This run uses the ASAP7 PDK with modified .lib files. The gates' delay, capacitance and power values were changed, so the results differ from those of the original ASAP7. The other PDK files (.lef, .gds, wire RC) are unchanged.

==> config.mk <==
export PLATFORM = asap7
export DESIGN_NAME = rr_mux_arbiter
export DESIGN_NICKNAME = d
export VERILOG_FILES = /design/src/rtl/mux_ctrl_pkg.sv /design/src/rtl/mux16to1.sv /design/src/rtl/rr_mux_arbiter.sv
export SDC_FILE = /design/constraint.sdc
export NUM_CORES = 1
export LEC_CHECK = 0
export BUFFER_PORTS_ARGS = -buffer_cell BUFx3_ASAP7_75t_R
export CAP_MARGIN = 20
export CORE_MARGIN = 1.2
export CORE_UTILIZATION = 55
export CORNER = TC
export CTS_CLUSTER_SIZE = 30
export DETAILED_ROUTE_END_ITERATION = 8
export PLACE_DENSITY = 0.77
export SLEW_MARGIN = 20
export SYNTH_ARGS = -nofsm -noshare
export SYNTH_HDL_FRONTEND = slang
export SYNTH_SLANG_ARGS = --single-unit
export TC_NLDM_LIB_FILES = /design/modified/asap7sc7p5t_AO_RVT_TT_nldm_211120.lib /design/modified/asap7sc7p5t_INVBUF_RVT_TT_nldm_220122.lib /design/modified/asap7sc7p5t_OA_RVT_TT_nldm_211120.lib /design/modified/asap7sc7p5t_SIMPLE_RVT_TT_nldm_211120.lib /design/modified/asap7sc7p5t_SEQ_RVT_TT_nldm_220123.lib
export TNS_END_PERCENT = 50
==> constraint.sdc <==
# times in ps, capacitances in fF
create_clock -name clk -period 1529 [get_ports clk]
set_input_delay 305.8 -clock clk [delete_from_list [all_inputs] [get_ports clk]]
set_output_delay 305.8 -clock clk [all_outputs]
set_load 0.5 [all_outputs]
==> src/rtl/mux_ctrl_pkg.sv <==
// ---------------------------------------------------------------------------
// mux_ctrl_pkg
// Shared definitions for the round-robin mux arbiter:
//   state_e          - two-state ownership FSM encoding (IDLE / OWN)
//   NUM_REQ, IDX_W   - requester count and index width
//   DEFAULT_MAX_HOLD - default cap on consecutive ownership cycles
// ---------------------------------------------------------------------------
package mux_ctrl_pkg;

    localparam int NUM_REQ          = 16;
    localparam int IDX_W            = 4;
    localparam int DEFAULT_MAX_HOLD = 8;

    typedef enum logic {
        ST_IDLE = 1'b0,
        ST_OWN  = 1'b1
    } state_e;

endpackage

==> src/rtl/mux16to1.sv <==
// ---------------------------------------------------------------------------
// mux16to1
// Plain 16:1 single-bit multiplexer.
// Ports:
//   data_i [0:15] - data bits, element i is input i
//   sel_i  [3:0]  - binary select
//   data_o        - data_i[sel_i]
// ---------------------------------------------------------------------------
module mux16to1 (
    input  logic [0:15] data_i,
    input  logic [3:0]  sel_i,
    output logic        data_o
);

    assign data_o = data_i[sel_i];

endmodule

==> src/rtl/rr_mux_arbiter.sv <==
// ---------------------------------------------------------------------------
// rr_mux_arbiter
// Round-robin arbiter owning a 16:1 data mux. A requester keeps the mux until
// it signals done, drops its request, or has held it for MAX_HOLD cycles.
// Ports:
//   clk        - clock, all state updates on the rising edge
//   rst_n      - synchronous active-low reset
//   req  [0:15]- request per requester (element i = requester i)
//   done       - owner-finished strobe, only looked at while gnt_valid=1
//   data_in[0:15] - one data bit per requester
//   sel  [0:3] - registered binary owner index (sel[0] is the MSB)
//   gnt  [0:15]- registered one-hot grant, zero when idle
//   gnt_valid  - registered, high while an owner holds the mux
//   data_out   - data_in[sel] gated by gnt_valid
//   timeout    - one-cycle pulse after a grant revoked by the hold limit
// ---------------------------------------------------------------------------
module rr_mux_arbiter
    import mux_ctrl_pkg::*;
#(
    parameter int MAX_HOLD = DEFAULT_MAX_HOLD
) (
    input  logic               clk,
    input  logic               rst_n,
    input  logic [0:NUM_REQ-1] req,
    input  logic               done,
    input  logic [0:NUM_REQ-1] data_in,
    output logic [0:IDX_W-1]   sel,
    output logic [0:NUM_REQ-1] gnt,
    output logic               gnt_valid,
    output logic               data_out,
    output logic               timeout
);

    state_e             state_q, state_d;
    logic [IDX_W-1:0]   ptr_q, ptr_d;
    logic [IDX_W-1:0]   sel_q, sel_d;
    logic [IDX_W-1:0]   hold_q, hold_d;
    logic               timeout_q, timeout_d;
    logic [0:NUM_REQ-1] gnt_q, gnt_d;

    logic               owner_req;
    logic               hold_limit;
    logic               release_now;
    logic [IDX_W-1:0]   scan_ptr;
    logic [IDX_W-1:0]   scan_cand;
    logic [IDX_W-1:0]   scan_idx;
    logic               scan_found;
    logic               mux_bit;

    // ---------------------------------------------------------------------
    // Release conditions for the current owner
    // ---------------------------------------------------------------------
    assign owner_req   = req[sel_q];
    assign hold_limit  = (hold_q == IDX_W'(MAX_HOLD - 1));
    assign release_now = (state_q == ST_OWN) && (done || !owner_req || hold_limit);

    // On release the search starts just past the outgoing owner, so the
    // scan uses the pointer value that will be committed this cycle.
    assign scan_ptr = release_now ? (sel_q + IDX_W'(1)) : ptr_q;

    // ---------------------------------------------------------------------
    // Round-robin priority scan: first requester at or after scan_ptr,
    // wrapping modulo 16 through the 4-bit addition.
    // ---------------------------------------------------------------------
    always_comb begin
        scan_found = 1'b0;
        scan_idx   = '0;
        scan_cand  = '0;
        for (int k = 0; k < NUM_REQ; k++) begin
            scan_cand = scan_ptr + IDX_W'(k);
            if (!scan_found && req[scan_cand]) begin
                scan_found = 1'b1;
                scan_idx   = scan_cand;
            end
        end
    end

    // ---------------------------------------------------------------------
    // Next-state / next-output logic
    // ---------------------------------------------------------------------
    always_comb begin
        state_d   = state_q;
        ptr_d     = ptr_q;
        sel_d     = sel_q;
        hold_d    = hold_q;
        // Only a pure hold-limit release raises timeout; done or a dropped
        // request take precedence.
        timeout_d = (state_q == ST_OWN) && hold_limit && !done && owner_req;

        unique case (state_q)
            ST_IDLE: begin
                if (scan_found) begin
                    state_d = ST_OWN;
                    sel_d   = scan_idx;
                    hold_d  = '0;
                end
            end
            ST_OWN: begin
                if (release_now) begin
                    ptr_d  = sel_q + IDX_W'(1);
                    hold_d = '0;
                    if (scan_found) begin
                        // Back-to-back handover, no idle bubble.
                        sel_d = scan_idx;
                    end else begin
                        state_d = ST_IDLE;
                    end
                end else begin
                    hold_d = hold_q + IDX_W'(1);
                end
            end
            default: state_d = ST_IDLE;
        endcase
    end

    // One-hot grant decoded from the next owner so gnt is registered
    // alongside sel and can never disagree with it.
    generate
        for (genvar gi = 0; gi < NUM_REQ; gi++) begin : g_gnt
            assign gnt_d[gi] = (state_d == ST_OWN) && (sel_d == IDX_W'(gi));
        end
    endgenerate

    // ---------------------------------------------------------------------
    // State registers
    // ---------------------------------------------------------------------
    always_ff @(posedge clk) begin
        if (!rst_n) begin
            state_q   <= ST_IDLE;
            ptr_q     <= '0;
            sel_q     <= '0;
            hold_q    <= '0;
            timeout_q <= 1'b0;
            gnt_q     <= '0;
        end else begin
            state_q   <= state_d;
            ptr_q     <= ptr_d;
            sel_q     <= sel_d;
            hold_q    <= hold_d;
            timeout_q <= timeout_d;
            gnt_q     <= gnt_d;
        end
    end

    // ---------------------------------------------------------------------
    // Data path
    // ---------------------------------------------------------------------
    mux16to1 u_mux (
        .data_i (data_in),
        .sel_i  (sel_q),
        .data_o (mux_bit)
    );

    assign sel       = sel_q;
    assign gnt       = gnt_q;
    assign gnt_valid = (state_q == ST_OWN);
    assign timeout   = timeout_q;
    assign data_out  = mux_bit & gnt_valid;

endmodule

==> asap7_excerpts/config.mk <==
# From asap7/config.mk (excerpt)
# A value set with ?= is a default, which the design's own settings replace.
export DONT_USE_CELLS          = *x1p*_ASAP7* *xp*_ASAP7*
export DONT_USE_CELLS          += SDF* ICG*
export MIN_ROUTING_LAYER       ?= M2
export MIN_CLK_ROUTING_LAYER   ?= M4
export MAX_ROUTING_LAYER       ?= M7
==> asap7_excerpts/tech.lef <==
# From asap7/lef/asap7_tech_1x_201209.lef (excerpt)
LAYER M2
  TYPE ROUTING ;
  DIRECTION HORIZONTAL ;
  WIDTH 0.018 ;
  PITCH 0.045 0.036 ;
END M2
LAYER M3
  TYPE ROUTING ;
  DIRECTION VERTICAL ;
  PITCH 0.036 ;
  WIDTH 0.018 ;
END M3
LAYER M4
  TYPE ROUTING ;
  DIRECTION HORIZONTAL ;
  PITCH 0.048 ;
  WIDTH 0.024 ;
END M4
LAYER M5
  TYPE ROUTING ;
  DIRECTION VERTICAL ;
  PITCH 0.048 ;
  WIDTH 0.024 ;
END M5
LAYER M6
  TYPE ROUTING ;
  DIRECTION HORIZONTAL ;
  PITCH 0.064 ;
  WIDTH 0.032 ;
END M6
LAYER M7
  TYPE ROUTING ;
  DIRECTION VERTICAL ;
  PITCH 0.064 ;
  WIDTH 0.032 ;
  TYPE ROUTING ;
  DIRECTION VERTICAL ;
END M7
# From asap7/lef/asap7sc7p5t_28_R_1x_220121a.lef (excerpt)
SITE asap7sc7p5t
  CLASS CORE ;
  SIZE 0.054 BY 0.270 ;
END asap7sc7p5t
==> asap7_excerpts/setRC.tcl <==
# From asap7/setRC.tcl (excerpt)
# kohm/um and fF/um, for estimates until the routed wires are extracted.
set_layer_rc -layer M2 -resistance 4.62311E-02 -capacitance 1.84542E-01
set_layer_rc -layer M3 -resistance 3.63251E-02 -capacitance 1.53955E-01
set_layer_rc -layer M4 -resistance 2.03083E-02 -capacitance 1.89434E-01
set_layer_rc -layer M5 -resistance 1.93005E-02 -capacitance 1.71593E-01
set_layer_rc -layer M6 -resistance 1.18619E-02 -capacitance 1.76146E-01
set_layer_rc -layer M7 -resistance 1.25311E-02 -capacitance 1.47030E-01
set_wire_rc -signal -resistance 3.23151E-02 -capacitance 1.73323E-01
set_wire_rc -clock -resistance 5.13971E-02 -capacitance 1.44549E-01
==> asap7_excerpts/modified/cells.lib <==
/* modified .lib: these are not the original PDK's values */
/* An excerpt, not the whole library; the values are the modified ones that the flow read. It holds,
   for a selection of cell families, the type with the most total area after synthesis of the first
   run. Some cells of the worst setup path after synthesis of the first run are included. Delay
   tables are given for some arcs of that path, cut to the rows and columns near its slews and
   loads. Of an arc's conditions, only those that set its delay on the path are kept. The other
   tables are samples, cut to their first index points. All files have the units and conditions of
   the first. Other cells, attributes and tables are omitted. */
/* /design/modified/asap7sc7p5t_AO_RVT_TT_nldm_211120.lib (modified) */
library (asap7sc7p5t_AO_RVT_TT_nldm_211120) {
  delay_model : table_lookup;
  capacitive_load_unit (1,ff);
  leakage_power_unit : "1pW";
  time_unit : "1ps";
  voltage_unit : "1V";
  input_threshold_pct_fall : 50;
  input_threshold_pct_rise : 50;
  nom_voltage : 0.7;
  output_threshold_pct_fall : 50;
  output_threshold_pct_rise : 50;
  slew_lower_threshold_pct_fall : 10;
  slew_lower_threshold_pct_rise : 10;
  slew_upper_threshold_pct_fall : 90;
  slew_upper_threshold_pct_rise : 90;
  lu_table_template (delay_template_7x7_x1) {
    variable_1 : input_net_transition;
    variable_2 : total_output_net_capacitance;
  }
  power_lut_template (power_template_7x7_x1) {
    variable_1 : input_transition_time;
    variable_2 : total_output_net_capacitance;
  }
  cell (AO21x1_ASAP7_75t_R) {
    area : 0.08748;
    leakage_power () {
      value : 55.8132;
    }
    pin (Y) {
      direction : output;
      function : "(A1 * A2) + (B)";
      internal_power () {
        related_pin : "B";
        when : "(!A1 * !A2)";
        rise_power (power_template_7x7_x1) {
          index_1 ("5, 10");
          index_2 ("0.72, 1.44, 2.88");
          values ( \
            "0.139479, 0.145074, 0.149654", \
            "0.133739, 0.139017, 0.143766" \
          );
        }
      }
    }
    pin (A1) {
      direction : input;
      capacitance : 0.556025;
      rise_capacitance : 0.556025;
      fall_capacitance : 0.547479;
    }
    pin (A2) {
      direction : input;
      capacitance : 0.57002;
      rise_capacitance : 0.57002;
      fall_capacitance : 0.56961;
    }
    pin (B) {
      direction : input;
      capacitance : 0.570737;
      rise_capacitance : 0.56451;
      fall_capacitance : 0.570737;
    }
  }
  cell (AO221x1_ASAP7_75t_R) {
    area : 0.1458;
    pin (Y) {
      direction : output;
      function : "(A1 * A2) + (B1 * B2) + (C)";
      timing () {
        related_pin : "C";
        timing_sense : positive_unate;
        timing_type : combinational;
        when : "(A1 * !A2 * !B1 * !B2)";
        cell_rise (delay_template_7x7_x1) {
          index_1 ("20, 40");
          index_2 ("1.44, 2.88, 5.76");
          values ( \
            "28.219, 34.6573, 47.0973", \
            "34.3448, 40.842, 53.2953" \
          );
        }
      }
    }
    pin (A1) {
      direction : input;
      capacitance : 0.47191;
      rise_capacitance : 0.464921;
      fall_capacitance : 0.47191;
    }
    pin (A2) {
      direction : input;
      capacitance : 0.437606;
      rise_capacitance : 0.435392;
      fall_capacitance : 0.437606;
    }
    pin (B1) {
      direction : input;
      capacitance : 0.517836;
      rise_capacitance : 0.517645;
      fall_capacitance : 0.517836;
    }
    pin (B2) {
      direction : input;
      capacitance : 0.484954;
      rise_capacitance : 0.484954;
      fall_capacitance : 0.479405;
    }
    pin (C) {
      direction : input;
      capacitance : 0.481658;
      rise_capacitance : 0.475252;
      fall_capacitance : 0.481658;
    }
  }
}
/* /design/modified/asap7sc7p5t_INVBUF_RVT_TT_nldm_220122.lib (modified) */
library (asap7sc7p5t_INVBUF_RVT_TT_nldm_211120) {
  lu_table_template (delay_template_7x7_x1) {
    variable_1 : input_net_transition;
    variable_2 : total_output_net_capacitance;
  }
  cell (BUFx6f_ASAP7_75t_R) {
    area : 0.1458;
    leakage_power () {
      value : 212.821;
    }
    pin (Y) {
      direction : output;
      function : "A";
      timing () {
        related_pin : "A";
        timing_sense : positive_unate;
        timing_type : combinational;
        cell_fall (delay_template_7x7_x1) {
          index_1 ("40, 80, 160");
          index_2 ("2.88, 5.76, 11.52");
          values ( \
            "35.1831, 38.187, 43.2163", \
            "45.8963, 49.1662, 54.4054", \
            "60.3964, 64.0565, 69.785" \
          );
        }
      }
    }
    pin (A) {
      direction : input;
      capacitance : 1.34721;
      rise_capacitance : 1.34589;
      fall_capacitance : 1.34721;
    }
  }
  cell (INVx1_ASAP7_75t_R) {
    area : 0.04374;
    leakage_power () {
      value : 35.2996;
    }
    pin (Y) {
      direction : output;
      function : "!A";
      timing () {
        related_pin : "A";
        timing_sense : negative_unate;
        timing_type : combinational;
        cell_fall (delay_template_7x7_x1) {
          index_1 ("20, 40");
          index_2 ("1.44, 2.88, 5.76");
          values ( \
            "14.9792, 20.6099, 31.0206", \
            "19.9613, 27.5332, 39.2549" \
          );
        }
      }
    }
    pin (A) {
      direction : input;
      capacitance : 0.564134;
      rise_capacitance : 0.564134;
      fall_capacitance : 0.563879;
    }
  }
}
/* /design/modified/asap7sc7p5t_OA_RVT_TT_nldm_211120.lib (modified) */
library (asap7sc7p5t_OA_RVT_TT_nldm_211120) {
  lu_table_template (delay_template_7x7_x1) {
    variable_1 : input_net_transition;
    variable_2 : total_output_net_capacitance;
  }
  cell (OA211x2_ASAP7_75t_R) {
    area : 0.11664;
    leakage_power () {
      value : 79.223;
    }
    pin (Y) {
      direction : output;
      function : "(A1 * B * C) + (A2 * B * C)";
    }
    pin (A1) {
      direction : input;
      capacitance : 0.488092;
      rise_capacitance : 0.483123;
      fall_capacitance : 0.488092;
    }
    pin (A2) {
      direction : input;
      capacitance : 0.516908;
      rise_capacitance : 0.516651;
      fall_capacitance : 0.516908;
    }
    pin (B) {
      direction : input;
      capacitance : 0.393812;
      rise_capacitance : 0.393812;
      fall_capacitance : 0.387549;
    }
    pin (C) {
      direction : input;
      capacitance : 0.404454;
      rise_capacitance : 0.404454;
      fall_capacitance : 0.395856;
    }
  }
  cell (OAI21x1_ASAP7_75t_R) {
    area : 0.11664;
    pin (Y) {
      direction : output;
      function : "(!A1 * !A2) + (!B)";
      timing () {
        related_pin : "A1";
        timing_sense : negative_unate;
        timing_type : combinational;
        cell_rise (delay_template_7x7_x1) {
          index_1 ("40, 80");
          index_2 ("1.44, 2.88");
          values ( \
            "31.9457, 41.1971", \
            "42.0182, 54.3393" \
          );
        }
      }
    }
    pin (A1) {
      direction : input;
      capacitance : 1.1124;
      rise_capacitance : 1.1124;
      fall_capacitance : 1.09705;
    }
    pin (A2) {
      direction : input;
      capacitance : 0.952497;
      rise_capacitance : 0.952497;
      fall_capacitance : 0.952422;
    }
    pin (B) {
      direction : input;
      capacitance : 1.25069;
      rise_capacitance : 1.24855;
      fall_capacitance : 1.25069;
    }
  }
}
/* /design/modified/asap7sc7p5t_SIMPLE_RVT_TT_nldm_211120.lib (modified) */
library (asap7sc7p5t_SIMPLE_RVT_TT_nldm_211120) {
  lu_table_template (delay_template_7x7_x1) {
    variable_1 : input_net_transition;
    variable_2 : total_output_net_capacitance;
  }
  power_lut_template (power_template_7x7_x1) {
    variable_1 : input_transition_time;
    variable_2 : total_output_net_capacitance;
  }
  cell (AND2x2_ASAP7_75t_R) {
    area : 0.08748;
    leakage_power () {
      value : 83.8802;
    }
    pin (Y) {
      direction : output;
      function : "(A * B)";
    }
    pin (A) {
      direction : input;
      capacitance : 0.526825;
      rise_capacitance : 0.526825;
      fall_capacitance : 0.512412;
    }
    pin (B) {
      direction : input;
      capacitance : 0.573691;
      rise_capacitance : 0.573367;
      fall_capacitance : 0.573691;
    }
  }
  cell (AND4x1_ASAP7_75t_R) {
    area : 0.10206;
    pin (Y) {
      direction : output;
      function : "(A * B * C * D)";
      timing () {
        related_pin : "D";
        timing_sense : positive_unate;
        timing_type : combinational;
        cell_rise (delay_template_7x7_x1) {
          index_1 ("10, 20, 40, 80");
          index_2 ("0.72, 1.44");
          values ( \
            "42.0857, 47.8265", \
            "44.2365, 49.9679", \
            "47.8256, 53.6327", \
            "53.2204, 59.1384" \
          );
        }
      }
    }
    pin (A) {
      direction : input;
      capacitance : 0.648136;
      rise_capacitance : 0.646875;
      fall_capacitance : 0.648136;
    }
    pin (B) {
      direction : input;
      capacitance : 0.602248;
      rise_capacitance : 0.602248;
      fall_capacitance : 0.589874;
    }
    pin (C) {
      direction : input;
      capacitance : 0.598741;
      rise_capacitance : 0.598741;
      fall_capacitance : 0.584338;
    }
    pin (D) {
      direction : input;
      capacitance : 0.618879;
      rise_capacitance : 0.618879;
      fall_capacitance : 0.604734;
    }
  }
  cell (AND4x2_ASAP7_75t_R) {
    area : 0.11664;
    pin (Y) {
      direction : output;
      function : "(A * B * C * D)";
      timing () {
        related_pin : "A";
        timing_sense : positive_unate;
        timing_type : combinational;
        cell_rise (delay_template_7x7_x1) {
          index_1 ("20, 40, 80, 160");
          index_2 ("1.44, 2.88");
          values ( \
            "50.1511, 56.7016", \
            "58.2717, 64.7633", \
            "70.6185, 77.2518", \
            "88.6493, 95.5072" \
          );
        }
      }
    }
    pin (A) {
      direction : input;
      capacitance : 0.647571;
      rise_capacitance : 0.646516;
      fall_capacitance : 0.647571;
    }
    pin (B) {
      direction : input;
      capacitance : 0.600759;
      rise_capacitance : 0.600759;
      fall_capacitance : 0.588842;
    }
    pin (C) {
      direction : input;
      capacitance : 0.598064;
      rise_capacitance : 0.598064;
      fall_capacitance : 0.584713;
    }
    pin (D) {
      direction : input;
      capacitance : 0.616739;
      rise_capacitance : 0.616739;
      fall_capacitance : 0.60291;
    }
  }
  cell (NAND2x1_ASAP7_75t_R) {
    area : 0.08748;
    leakage_power () {
      value : 43.793;
    }
    pin (Y) {
      direction : output;
      function : "(!A) + (!B)";
      timing () {
        related_pin : "B";
        timing_sense : negative_unate;
        timing_type : combinational;
        cell_fall (delay_template_7x7_x1) {
          index_1 ("20, 40, 80");
          index_2 ("2.88, 5.76");
          values ( \
            "29.4579, 43.1361", \
            "38.4574, 54.3728", \
            "49.8339, 71.4648" \
          );
        }
      }
      internal_power () {
        related_pin : "B";
        rise_power (power_template_7x7_x1) {
          index_1 ("5, 10");
          index_2 ("0.72, 1.44");
          values ( \
            "0.209407, 0.217737", \
            "0.201168, 0.207695" \
          );
        }
      }
    }
    pin (A) {
      direction : input;
      capacitance : 1.0892;
      rise_capacitance : 1.0892;
      fall_capacitance : 1.04937;
    }
    pin (B) {
      direction : input;
      capacitance : 1.08936;
      rise_capacitance : 1.08773;
      fall_capacitance : 1.08936;
    }
  }
  cell (NOR2x1_ASAP7_75t_R) {
    area : 0.08748;
    leakage_power () {
      value : 72.2153;
    }
    pin (Y) {
      direction : output;
      function : "(!A * !B)";
      timing () {
        related_pin : "A";
        timing_sense : negative_unate;
        timing_type : combinational;
        cell_rise (delay_template_7x7_x1) {
          index_1 ("5, 10");
          index_2 ("0.72, 1.44");
          values ( \
            "18.4224, 23.9914", \
            "21.4069, 27.0199" \
          );
        }
      }
    }
    pin (A) {
      direction : input;
      capacitance : 0.801088;
      rise_capacitance : 0.770994;
      fall_capacitance : 0.801088;
    }
    pin (B) {
      direction : input;
      capacitance : 0.813744;
      rise_capacitance : 0.813744;
      fall_capacitance : 0.811768;
    }
  }
  cell (OR4x1_ASAP7_75t_R) {
    area : 0.10206;
    leakage_power () {
      value : 62.1788;
    }
    pin (Y) {
      direction : output;
      function : "(A) + (B) + (C) + (D)";
      timing () {
        related_pin : "A";
        timing_sense : positive_unate;
        timing_type : combinational;
        cell_rise (delay_template_7x7_x1) {
          index_1 ("5, 10, 20");
          index_2 ("0.72, 1.44, 2.88");
          values ( \
            "21.5944, 26.4995, 35.8163", \
            "24.3062, 29.1882, 38.5136", \
            "28.9701, 33.8549, 43.1925" \
          );
        }
      }
    }
    pin (A) {
      direction : input;
      capacitance : 0.506749;
      rise_capacitance : 0.506749;
      fall_capacitance : 0.503623;
    }
    pin (B) {
      direction : input;
      capacitance : 0.469077;
      rise_capacitance : 0.459913;
      fall_capacitance : 0.469077;
    }
    pin (C) {
      direction : input;
      capacitance : 0.46561;
      rise_capacitance : 0.456475;
      fall_capacitance : 0.46561;
    }
    pin (D) {
      direction : input;
      capacitance : 0.482147;
      rise_capacitance : 0.471573;
      fall_capacitance : 0.482147;
    }
  }
  cell (XNOR2x2_ASAP7_75t_R) {
    area : 0.16038;
    leakage_power () {
      value : 149.018;
    }
    pin (Y) {
      direction : output;
      function : "(A * B) + (!A * !B)";
      timing () {
        related_pin : "A";
        timing_sense : positive_unate;
        timing_type : combinational;
        when : "B";
        cell_rise (delay_template_7x7_x1) {
          index_1 ("5, 10");
          index_2 ("1.44, 2.88");
          values ( \
            "24.3551, 28.4654", \
            "25.6392, 29.7489" \
          );
        }
      }
    }
    pin (A) {
      direction : input;
      capacitance : 0.992108;
      rise_capacitance : 0.987761;
      fall_capacitance : 0.992108;
    }
    pin (B) {
      direction : input;
      capacitance : 0.959155;
      rise_capacitance : 0.959155;
      fall_capacitance : 0.852485;
    }
  }
}
/* /design/modified/asap7sc7p5t_SEQ_RVT_TT_nldm_220123.lib (modified) */
library (asap7sc7p5t_SEQ_RVT_TT_nldm_220123) {
  lu_table_template (delay_template_7x7) {
    variable_1 : input_net_transition;
    variable_2 : total_output_net_capacitance;
  }
  power_lut_template (passive_power_template_7x1) {
    variable_1 : input_transition_time;
  }
  cell (DFFHQNx1_ASAP7_75t_R) {
    area : 0.2916;
    leakage_power () {
      value : 222.845;
    }
    pin (QN) {
      direction : output;
      function : "IQN";
      timing () {
        related_pin : "CLK";
        timing_sense : non_unate;
        timing_type : rising_edge;
        cell_rise (delay_template_7x7) {
          index_1 ("5, 10");
          index_2 ("0.72, 1.44");
          values ( \
            "92.8335, 102.482", \
            "96.2504, 105.91" \
          );
        }
      }
    }
    pin (CLK) {
      direction : input;
      capacitance : 0.52221;
      rise_capacitance : 0.521914;
      fall_capacitance : 0.52221;
      internal_power () {
        when : "(!D * !QN)";
        fall_power (passive_power_template_7x1) {
          index_1 ("5, 10, 20");
          values ( \
            "0.59679, 0.593221, 0.587086" \
          );
        }
      }
    }
    pin (D) {
      direction : input;
      capacitance : 0.614704;
      rise_capacitance : 0.614704;
      fall_capacitance : 0.611277;
    }
    ff (IQN,IQNN) {
      clocked_on : "CLK";
      next_state : "!D";
    }
  }
}
The following results are with the modified .lib, not the original.
Word-level counts from Yosys, hierarchy flattened:

Index checks and enable logic that the tools add are counted.

* register bits after elaboration: 30
* output and inout bits: 23
* input port bits: 35

* eq/ne operators: 17
* mux-type cells: 96
* reductions and logical operators: 55
* bitwise operators: 19
* add/subtract/negate cells: 17
* magnitude comparators: 17

Operators with widths (count)
* greater-or-equal comparator 5 bit, second input constant: 17
* NOT 4 -> 5 bit: 17
* two-way mux 4 bit: 21
* binary-select mux 1 bit (select 4 bit): 18
* two-way mux 1 bit: 54
* logical AND 1 bit: 35
* adder 4 bit, second input constant: 8
* equality test 4 bit, second input constant: 8
* equality test 4 x 3 -> 1 bit, second input constant: 5
* logical NOT 1 bit: 17
* adder 4 x 3 -> 4 bit, second input constant: 4
* one-hot mux 4 bit (2 select lines): 2
* adder 4 x 1 -> 4 bit, second input constant: 3
* adder 4 x 2 -> 4 bit, second input constant: 2
* equality test 4 x 2 -> 1 bit, second input constant: 2
* equality test 4 x 1 -> 1 bit, second input constant: 1
* logical NOT 4 bit: 1
* logical OR 1 bit: 2
* inequality test 2 bit, second input constant: 1
* one-hot mux 1 bit (2 select lines): 1
* AND 1 bit: 1
* NOT 1 bit: 1

Logic depth before layout (Yosys ltp):

Gate-level depths: netlist of the first run.

* word-level depth: 64
* depth in mapped cells: 22

Cells and area by module:

From an unflattened synthesis of the first run, not the netlist that was laid out.

* cell total of the unflattened synthesis: 582
* area total of the unflattened synthesis: 66.572 um2

By module, submodules not included
* rr_mux_arbiter: instances 1, area each 63.540 um2, sequential area each 8.748 um2, cells each 547
* mux16to1: instances 1, area each 3.033 um2, sequential area each 0.000 um2, cells each 35

Least setup slack after synthesis of the first run:

Ideal clock, no wire load.

* path kind: input port to flip-flop
* start point: in req[7] (netlist bit)
* end point: reg gnt_q, in the netlist gnt[9]
* stages on the path: 19
* path slack: 399.2 ps
* path buffers: 4
* arrival time: 1087.2 ps
* required time: 1486.4 ps
* path through: BUFx2 -> INVx1 -> OA211x2 -> AOI211x1 -> NAND2x1 -> BUFx6f -> NAND2x2 -> BUFx6f -> OA211x2 -> AOI221x1 -> OAI21x1 -> AND4x2 -> AND4x1 -> BUFx6f -> AND3x4 -> AND4x1 -> AO221x1 -> AND4x2 -> AND4x2

* word-level cells in the longest chain between the ends: 63

Ends and longest elaborated chain
* from (decl): line rr_mux_arbiter.sv:24 `input logic [0:NUM_REQ-1] req,`
* branches (longest 62 deep; another with adder 4 x 1 -> 4 bit)
* logical AND 1 bit *: line rr_mux_arbiter.sv:120 `assign gnt_d[gi] = (state_d == ST_OWN) && (sel_d == IDX_W'(gi));`
* to (signal assigned): line rr_mux_arbiter.sv:141 `gnt_q <= gnt_d;`
* to (decl): line rr_mux_arbiter.sv:39 `logic [0:NUM_REQ-1] gnt_q, gnt_d;`

Mark *: on every way between the ends. The select of a mux whose other input is x is not followed.
A chain may end at the register's enable or synchronous reset.

Worst setup path in the final report of the first run:

* start point: reg sel_q[1] (netlist: sel[2])
* end point: reg gnt_q, in the netlist gnt[9]

* word-level cells in the longest chain between the ends: 64

Ends and longest elaborated chain
* from (decl): line rr_mux_arbiter.sv:36 `logic [IDX_W-1:0] sel_q, sel_d;`
* from (signal assigned): line rr_mux_arbiter.sv:138 `sel_q <= sel_d;`
* branches (longest 63 deep; another with adder 4 x 1 -> 4 bit)
* logical AND 1 bit *: line rr_mux_arbiter.sv:120

Marks and branches as above.

The excerpt's cells in the synthesized netlist of the first run:

Cells by type
* DFFHQNx1: count 30, total area 8.748 um2
* NAND2x1: count 71, total area 6.211 um2
* AO21x1: count 67, total area 5.861 um2
* OA211x2: count 48, total area 5.599 um2
* AO221x1: count 27, total area 3.937 um2
* AND2x2: count 43, total area 3.762 um2
* INVx1: count 50, total area 2.187 um2
* OR4x1: count 21, total area 2.143 um2
* OAI21x1: count 14, total area 1.633 um2
* XNOR2x2: count 10, total area 1.604 um2
* BUFx6f: count 9, total area 1.312 um2
* NOR2x1: count 15, total area 1.312 um2
* AND4x1: count 12, total area 1.225 um2
* AND4x2: count 4, total area 0.467 um2
* types not in the excerpt (35): count 237, total area 29.845 um2
* total: count 658, total area 75.845 um2

Cell delays on the worst setup path before layout of the first run:

Ideal clock, no wire load.

* path kind: input port to flip-flop
* arrival at the input port: 305.8 ps

Arc by arc
* BUFx2: pins A -> Y, transitions rise -> rise, input slew 0.0 ps, load capacitance 6.01 fF, arc delay 32.5 ps, arrival at the output 338.3 ps
* INVx1: pins A -> Y, transitions rise -> fall, input slew 38.6 ps, load capacitance 1.59 fF, arc delay 20.4 ps, arrival at the output 358.7 ps
* OA211x2: pins A2 -> Y, transitions fall -> fall, input slew 22.4 ps, load capacitance 2.27 fF, arc delay 52.9 ps, arrival at the output 411.6 ps
* AOI211x1: pins B -> Y, transitions fall -> rise, input slew 25.1 ps, load capacitance 2.23 fF, arc delay 29.0 ps, arrival at the output 440.6 ps
* NAND2x1: pins B -> Y, transitions rise -> fall, input slew 43.0 ps, load capacitance 3.08 fF, arc delay 40.4 ps, arrival at the output 481.0 ps
* BUFx6f: pins A -> Y, transitions fall -> fall, input slew 49.1 ps, load capacitance 8.66 fF, arc delay 43.2 ps, arrival at the output 524.2 ps
* NAND2x2: pins B -> Y, transitions fall -> rise, input slew 20.4 ps, load capacitance 2.88 fF, arc delay 28.3 ps, arrival at the output 552.5 ps
* BUFx6f: pins A -> Y, transitions rise -> rise, input slew 34.0 ps, load capacitance 4.83 fF, arc delay 32.1 ps, arrival at the output 584.6 ps
* OA211x2: pins A1 -> Y, transitions rise -> rise, input slew 15.7 ps, load capacitance 2.03 fF, arc delay 42.0 ps, arrival at the output 626.6 ps
* AOI221x1: pins A2 -> Y, transitions rise -> fall, input slew 23.2 ps, load capacitance 3.23 fF, arc delay 37.4 ps, arrival at the output 664.1 ps
* OAI21x1: pins A1 -> Y, transitions fall -> rise, input slew 58.8 ps, load capacitance 1.74 fF, arc delay 38.9 ps, arrival at the output 702.9 ps
* AND4x2: pins A -> Y, transitions rise -> rise, input slew 46.0 ps, load capacitance 2.75 fF, arc delay 66.1 ps, arrival at the output 769.0 ps
* AND4x1: pins D -> Y, transitions rise -> rise, input slew 32.1 ps, load capacitance 1.35 fF, arc delay 51.4 ps, arrival at the output 820.4 ps
* BUFx6f: pins A -> Y, transitions rise -> rise, input slew 28.9 ps, load capacitance 7.03 fF, arc delay 32.7 ps, arrival at the output 853.1 ps
* AND3x4: pins B -> Y, transitions rise -> rise, input slew 19.4 ps, load capacitance 4.40 fF, arc delay 45.8 ps, arrival at the output 898.8 ps
* AND4x1: pins B -> Y, transitions rise -> rise, input slew 25.0 ps, load capacitance 1.34 fF, arc delay 49.6 ps, arrival at the output 948.5 ps
* AO221x1: pins C -> Y, transitions rise -> rise, input slew 29.9 ps, load capacitance 1.58 fF, arc delay 31.9 ps, arrival at the output 980.4 ps
* AND4x2: pins D -> Y, transitions rise -> rise, input slew 23.7 ps, load capacitance 2.03 fF, arc delay 56.3 ps, arrival at the output 1036.7 ps
* AND4x2: pins D -> Y, transitions rise -> rise, input slew 27.0 ps, load capacitance 0.61 fF, arc delay 50.5 ps, arrival at the output 1087.2 ps

* arrival time: 1087.2 ps
* required time: 1486.4 ps
* path slack: 399.2 ps

The following results are with the modified .lib, not the original.
==> reports/qor.yml, run 1 <==
finish:
  drive_above_1_share_pct: 37.6
  area_delta_synth_final_pct: 5.11
  insertedDiodeCount: 0
  nets: 718
  final_util_pct: 60.3
  final_area_um2: 79.7
clock_network:
  htreeDepth: 2
  post_cts_resized: 0
  clockRootBuffer: "BUFx4"
  clk_pin_slew_ps: 26
  cts_tree: "built"
  postCtsSetupRepairBufs: 0
  cts_sinks: 30
  clock_latency_ps: 72
  cts_buffers: 5
  hold_buffers: 0
  clk_path_buf_depth: 2
die:
  fp.dieH_um: 14.1
  die_area_um2: 200
  boundaryPins: 58
  initial_core_util_pct: 57.3
  rows: 42
  die_w_um: 14.1
  design.core.area_um2: 132
timing:
  slew_headroom_pct: 29.9
  slew_viol_final: 0
  rsz0062_at_grt: "no"
  setup_viol: 0
  tns_ps: 0
  worstMarginPinSlew_ps: 224
  fmax_ghz: 0.766
  post-route-min-period_ps: 1306
  fin_crit_sh_pct: 85.4
  fin_skew_ps: 3.61
  hold_violations: 0
critical_path:
  cp_max_fo: 38
  r2r-end: "gnt[9]$_SDFF_PN0_"
  cp-end-kind: "flop"
  crit_type: "reg2reg"
  cp.arrival_ps: 1354
  worstReg2RegStart: "sel[2]$_SDFF_PN0_"
  r2r_setup_slack_ps: 223
  reg2reg_depth: 16
  required_ps: 1577
  critPathLaunchType: "flop"
routing:
  route.m4.wl_um: 228
  num_vias: 6854
  routed-wl-m3_um: 1010
  drc_errors: 0
  antenna_left: 0
  wl_um: 1930
  m2Wirelength_um: 627
  drt_iter0_drc: 258
  drt_pre_antenna_iters: 4
  vias_per_cell: 8.92
  wl_per_cell_um: 2.51
grt:
  grt_usage_pct: 11.4
  grt_overflow: 0
  grt_pass1_vias: 6033
  grt_max_degree: 39
  grt_pass1_wl_um: 2980
yosys:
  synth_top_area_cell: "DFFHQNx1"
  syn-num-nets: 693
  ys_seq_area_share_pct: 11.5
  synth_flop_cell: "DFFHQNx1"
  synth_area_um2: 75.8
  synthDistinctLibCells: 49
  synth_area_leaders: "DFFHQNx1 (12%), NAND2x1 (8.2%), AO21x1 (7.7%)"
  yosysMostFrequentCell: "NAND2x1"
  synth_common_cells: "NAND2x1 (71), AO21x1 (67), INVx1 (50)"
  yosysTopAreaCellShare_pct: 11.5
  syn_avg_cell_area_um2: 0.115
  yosysWarnings: 1
  ys_async_sr_fraction_pct: 0
  synth_cells: 658
  synth-seq-cells: 30
placed_design:
  dpl.hpwl_um: 1550
  post_dp_cell_area_um2: 79.0
  place.gp.congestion: 0.629
  port_buffers: 57
outcome:
  outcome: "finished, final reports clean"
flow_run:
  max_cap_viol_count: 0
hold_path:
  hold_end: "timeout$_SDFF_PN0_"
  min-delay-path-class: "reg2reg"
  hold_depth: 1
  hold_start: "hold_q[3]$_SDFFE_PN0P_"
[kinds of logic (layout without fill, tap and decap cells)]
family | count (synthesis) | in the layout | share of synthesized area [%]
and+or+nand+nor | 240 | 240 | 30.8
buffers and inverters | 97 | 123 | 9.28
AOI/OAI and AO/OA | 276 | 276 | 45.2
xor gates and xnor gates | 15 | 15 | 3.17
DFF | 30 | 30 | 11.5
[routing by layer]
layer	up-vias	track usage (%)	part of all wire, %
M4	76	1.69	12
M7	-	0	0
M1	2536	-	-
M2	3580	24.8	32
M3	658	25.8	53
M5	4	2.45	3.1
M6	0	0	0.10
[state kept, by name (all words and copies together), names as in the netlist]
register and count:
ptr_q 4, timeout 1, sel 4, gnt 16
gnt_valid 1, hold_q 4
[worst max-delay path by stage]
stage / from / end / slack, ps / depth (start not counted)
detailed placement: req[14] / gnt[9]$_SDFF_PN0_ / 196 / 17
global route: sel[2]$_SDFF_PN0_ / gnt[9]$_SDFF_PN0_ / 201 / 16
finish: sel[2]$_SDFF_PN0_ / gnt[9]$_SDFF_PN0_ / 223 / 16
floorplan: req[7] / gnt[9]$_SDFF_PN0_ / 399 / 19
CTS: sel[2]$_SDFF_PN0_ / gnt[9]$_SDFF_PN0_ / 251 / 16
global placement: req[14] / gnt[9]$_SDFF_PN0_ / 209 / 17
[critical path, cell delays in order, from the launching register on]
cell	delay (ps)
DFFHQNx1	202
NOR2x2	81
OA211x2	87
AO211x2	31
OA21x2	97
AO21x1	112
NAND2x1	55
BUFx3	61
AOI221x1	57
OAI21x1	45
AND4x2	71
AND4x1	92
AND3x4	68
AND4x1	54
AO221x1	36
AND4x2	60
AND4x2	52
[per-stage QoR]
step	std cells	hold slack, ps	setup slack, ps
6_report	768	127	223
5_1_grt	768	130	201
4_1_cts	768	126	251
3_5_place_dp	760	128	196
3_3_place_gp	760	127	209
2_1_floorplan	658	122	399
[area by class of cell]
class	instances	area (µm²)
repair buffers	61	5.34
flip-flops and latches	30	8.78
well taps	84	2.45
multi-input cells	531	60.1
inverters	54	2.42
clock buffers	5	0.510
clock inverters	3	0.175
fillers	719	52.5
[layout by cell type (no fill, tap or decap), drive strengths merged]
| cell | n |
|---|---|
| OAI22 | 1 |
| AOI221 | 11 |
| BUF | 66 |
| AOI211 | 8 |
| NOR2 | 20 |
| OR4 | 21 |
| NAND2 | 75 |
| OA211 | 48 |
| AO21 | 71 |
| AND2 | 44 |
| OA31 | 5 |
| NOR3 | 7 |
| AOI21 | 13 |
| OA22 | 4 |
| AO22 | 20 |
| INV | 57 |
| OR3 | 17 |
| OAI21 | 14 |
| AO211 | 5 |
| OA21 | 28 |
| AO32 | 7 |
| OR5 | 1 |
| AND5 | 3 |
| OA222 | 1 |
| XOR2 | 5 |
| AND4 | 16 |
| OR2 | 9 |
| AOI22 | 9 |
| AO221 | 27 |
| AO31 | 4 |
| AND3 | 24 |
| NAND3 | 3 |
| DFFHQN | 30 |
| XNOR2 | 10 |
Power of run 1 is not shown: default switching activity piles up to over one toggle a cycle in this logic, so the estimate is an artifact.
==> run 2, diff against run 1 <==
==> constraint.sdc (replaced) <==
# times in ps, capacitances in fF
create_clock -name clk -period 1529 [get_ports clk]
set_input_delay 152.9 -clock clk [delete_from_list [all_inputs] [get_ports clk]]
set_output_delay 152.9 -clock clk [all_outputs]
set_load 0.5 [all_outputs]
The following results are with the modified .lib, not the original.
==> reports/qor.yml, run 2 (same netlist as run 1, synthesis figures left out) <==
clock_network:
  clockRootBuffer: "BUFx4"
  postCtsSetupRepairBufs: 0
  cts_sinks: 30
  clk_path_buf_depth: 2
  htreeDepth: 2
  cts_buffers: 5
  post_cts_resized: 0
  cts_tree: "built"
  clock_latency_ps: 73
  clk_pin_slew_ps: 28
  hold_buffers: 0
power_and_ir_drop:
  leakage_nw: 36.4
  irDropWorstVdd_uv: 2500
  power.total_mw: 0.541
  power_density_nw_per_um2: 6770
die:
  boundaryPins: 58
  die_w_um: 14.1
  initial_core_util_pct: 57.3
  rows: 42
  design.core.area_um2: 132
  die_area_um2: 200
  fp.dieH_um: 14.1
grt:
  grt_max_degree: 39
  grt_usage_pct: 11.3
  grt_pass1_wl_um: 2930
  grt_pass1_vias: 5902
  grt_overflow: 0
critical_path:
  crit_path_frequent_cell: "AND4x2"
  critPathSlowestCell: "DFFHQNx3"
  critPathLaunchType: "flop"
  crit_buf_inv: 2
  reg2reg_depth: 16
  cp_top_family: "simple AND/OR/NAND/NOR gates"
  path_depth: 16
  r2r-end: "gnt[9]$_SDFF_PN0_"
  cp_max_fo: 38
  cp-startpoint: "sel[3]$_SDFF_PN0_"
  cp_cell_sequence: "BUFx3 > OA211x2 > AO211x2 > OA21x2 > AO21x1 > NAND2x1 > BUFx3 > AO221x1 > AO21x1 > AND4x2 > AND4x1 > AND3x4 > AND4x1 > AO221x1 > AND4x2 > AND4x2"
  crit_type: "reg2reg"
  worstReg2RegStart: "sel[3]$_SDFF_PN0_"
  required_ps: 1578
  cp.arrival_ps: 1407
  cp-end-kind: "flop"
  r2r_setup_slack_ps: 171
  slowest_delay_ps: 223
outcome:
  outcome: "finished, final reports clean"
timing:
  rsz0062_at_grt: "no"
  worstMarginPinSlew_ps: 213
  fin_crit_sh_pct: 88.8
  setup_viol: 0
  slew_headroom_pct: 33.3
  fin_skew_ps: 4.41
  slew_viol_final: 0
  hold_violations: 0
  fmax_ghz: 0.736
  tns_ps: 0
  post-route-min-period_ps: 1358
finish:
  regArea_um2: 8.78
  layout_common_cells: "NAND2x1 (71), AO21x1 (67), BUFx3 (61)"
  layout_commonest_cell: "NAND2x1"
  drive_above_1_share_pct: 37.7
  final_area_um2: 80.0
  multiInputGateArea_um2: 60.1
  largest_reg_flops: 16
  area_delta_synth_final_pct: 5.48
  filler_cell_count: 747
  nets: 718
  insertedDiodeCount: 0
routing:
  vias_per_cell: 8.81
  drt_iter0_drc: 270
  routed-wl-m3_um: 979
  drt_pre_antenna_iters: 4
  num_vias: 6767
  m2Wirelength_um: 612
  drc_errors: 0
  antenna_left: 0
  wl_per_cell_um: 2.46
  wl_um: 1890
  route.m4.wl_um: 239
placed_design:
  place.gp.congestion: 0.624
  post_dp_cell_area_um2: 79.0
  port_buffers: 57
  dpl.hpwl_um: 1540
flow_run:
  max_cap_viol_count: 0
hold_path:
  min-delay-path-class: "in2reg"
  hold_end: "timeout$_SDFF_PN0_"
  hold_depth: 2
  hold_start: "rst_n"
-- run 2: routing by layer --
layer	track usage, %	share of wire [%]	up-vias
M1	-	-	2536
M6	0	0	0
M2	24.7	32	3566
M4	2.29	13	64
M3	24.9	52	601
M5	2.31	3.2	0
M7	0	0	-
-- run 2: how the worst max path moves through the flow --
stage | endpoint
finish | gnt[9]$_SDFF_PN0_
global route | gnt[9]$_SDFF_PN0_
CTS | gnt[9]$_SDFF_PN0_
detailed placement | gnt[9]$_SDFF_PN0_
global placement | gnt[9]$_SDFF_PN0_
floorplan | gnt[9]$_SDFF_PN0_
-- run 2: final cells by class --
class                           instances  area share [%]
Clock buffer                            6            1.04
Clock inverter                          2           0.164
Inverter                               54            3.03
Multi-Input combinational cell        531            75.1
Sequential cell                        30            11.0
Tap cell                               84            3.06
Timing Repair Buffer                   61            6.67
-- run 2: power breakdown --
part,switching [mW],total (mW),leakage [nW],internal (mW)
registers,0.00708,0.0420,6.56,0.0349
clock network,0.00900,0.0243,0.665,0.0153
logic,0.239,0.475,29.1,0.236
total,0.255,0.541,36.4,0.286
-- run 2: through the flow --
stage	std cells	hold WS (ps)	setup WS [ps]	utilization, %
6_report	768	116	171	60.5
5_1_grt	768	113	141	60.5
4_1_cts	768	113	200	60.5
3_5_place_dp	760	128	200	59.8
3_3_place_gp	760	128	224	59.8
2_1_floorplan	658	122	552	-
No activity file was read; power rests on OpenSTA's default activity.
==> run 3, diff against run 2 <==
Settings changed: CORE_UTILIZATION 55 to 30, PLACE_DENSITY 0.77 to default.
The following results are with the modified .lib, not the original.
==> reports/qor.yml, run 3 (same netlist as run 1, synthesis figures left out) <==
finish:
  insertedDiodeCount: 0
  area_delta_synth_final_pct: 6.82
  nets: 719
  largest_reg_flops: 16
  multiInputGateArea_um2: 60.1
  drive_above_1_share_pct: 37.8
  regArea_um2: 8.78
  final_util_pct: 32.7
  layout_commonest_cell: "NAND2x1"
  filler_cell_count: 1215
  layout_common_cells: "NAND2x1 (71), AO21x1 (67), BUFx3 (62)"
timing:
  setup_viol: 0
  hold_violations: 0
  worstMarginPinSlew_ps: 229
  tns_ps: 0
  slew_headroom_pct: 28.3
  fin_skew_ps: 4.50
  slew_viol_final: 0
  post-route-min-period_ps: 1315
  fmax_ghz: 0.761
  rsz0062_at_grt: "no"
  fin_crit_sh_pct: 86.0
routing:
  wl_per_cell_um: 2.50
  antenna_left: 0
  drt_pre_antenna_iters: 4
  wl_um: 2000
  num_vias: 6638
  vias_per_cell: 8.29
  drt_iter0_drc: 186
  drc_errors: 0
clock_network:
  post_cts_resized: 0
  cts_tree: "built"
  clock_latency_ps: 74
  cts_buffers: 5
  cts_sinks: 30
  htreeDepth: 2
  clk_path_buf_depth: 2
  clk_pin_slew_ps: 28
  hold_buffers: 0
  postCtsSetupRepairBufs: 0
  clockRootBuffer: "BUFx4"
grt:
  grt_overflow: 0
  use_m2_pct: 17.5
  grtUsagem3_pct: 13.2
  grt_usage_pct: 6.88
  grtUsagem4_pct: 1.39
  busiest_layer: "M2"
  grt_pass1_vias: 5656
  grt_pass1_wl_um: 3060
  grt_max_degree: 27
critical_path:
  cp_max_fo: 22
  r2r-end: "gnt[9]$_SDFF_PN0_"
  crit_type: "reg2reg"
  reg2reg_depth: 16
  required_ps: 1580
  critPathLaunchType: "flop"
  r2r_setup_slack_ps: 214
  cp-end-kind: "flop"
  worstReg2RegStart: "sel[2]$_SDFF_PN0_"
  cp.arrival_ps: 1366
die:
  die_area_um2: 335
  rows: 58
  boundaryPins: 58
  initial_core_util_pct: 30.6
  fp.dieH_um: 18.3
  design.core.area_um2: 248
  die_w_um: 18.3
power_and_ir_drop:
  leakage_nw: 36.4
  power_density_nw_per_um2: 6700
  pwr-share-comb_pct: 87.6
  cell_internal_pwr_mw: 0.286
  power.total_mw: 0.543
  irDropWorstVdd_uv: 2070
  p_clk_share_pct: 4.6
  p_seq_share_pct: 7.8
  power.switching_mw: 0.256
  swShare_pct: 47.2
placed_design:
  dpl.hpwl_um: 1610
  place.gp.congestion: 0.574
  port_buffers: 57
hold_path:
  hold_depth: 2
  min-delay-path-class: "in2reg"
  hold_end: "ptr_q[1]$_SDFFE_PN0P_"
  hold_start: "rst_n"
outcome:
  outcome: "finished, final reports clean"
flow_run:
  max_cap_viol_count: 0
## run 3: cell types whose count changed in the layout (fill, tap and decap cells not counted)
cell   previous run  this run
BUFx3            61        62
## run 3: cell type report
cell class | instances | share of cell area [%]
Inverter | 54 | 2.99
Tap cell | 116 | 4.17
Multi-Input combinational cell | 531 | 74.1
Timing Repair Buffer | 62 | 6.69
Clock inverter | 2 | 0.162
Sequential cell | 30 | 10.8
Clock buffer | 6 | 1.03
## run 3: stage by stage
| step | instances | setup WS (ps) | hold WS (ps) | instance area (µm²) |
|---|---|---|---|---|
| detailed placement | 793 | 237 | 130 | 80.1 |
| finish | 801 | 214 | 113 | 81.0 |
| floorplan | 658 | 552 | 122 | 75.8 |
| global route | 801 | 182 | 112 | 81.0 |
| global placement | 793 | 250 | 131 | 80.1 |
| CTS | 801 | 239 | 113 | 81.0 |
## run 3: how the worst max path moves through the flow
stage,from,endpoint,depth (start not counted)
after floorplan,req[7],gnt[9]$_SDFF_PN0_,19
after global placement,sel[2]$_SDFF_PN0_,gnt[9]$_SDFF_PN0_,16
after detailed placement,sel[2]$_SDFF_PN0_,gnt[9]$_SDFF_PN0_,16
after CTS,sel[2]$_SDFF_PN0_,gnt[9]$_SDFF_PN0_,16
after global routing,sel[2]$_SDFF_PN0_,gnt[9]$_SDFF_PN0_,15
final,sel[2]$_SDFF_PN0_,gnt[9]$_SDFF_PN0_,16
## run 3: metal layers
metal	share of wire (%)	wire length [µm]	up-vias
M1	-	-	2538
M2	40	806	3585
M3	47	949	458
M4	9.8	197	55
M5	2.5	50	2
M6	0.050	1	0
M7	0	0	-
## run 3: critical path: stages, from the launching register on
cell,delay (ps)
DFFHQNx1,199
NOR2x2,79
OA211x2,86
AO211x2,31
OA21x2,63
AO21x1,97
NAND2x1,143
BUFx3,70
AO221x1,49
AO21x1,34
AND4x2,63
AND4x1,94
AND3x4,69
AND4x1,53
AO221x1,35
AND4x2,60
AND4x2,52
## run 3: power groups by stage
stage,combinational (mW),clock (mW),sequential [mW]
after detailed placement,0.471,0,0.0435
after global routing,0.492,0.0262,0.0430
after global placement,0.471,0,0.0435
after CTS,0.471,0.0252,0.0423
final,0.475,0.0250,0.0424
after floorplan,0.442,0,0.0382
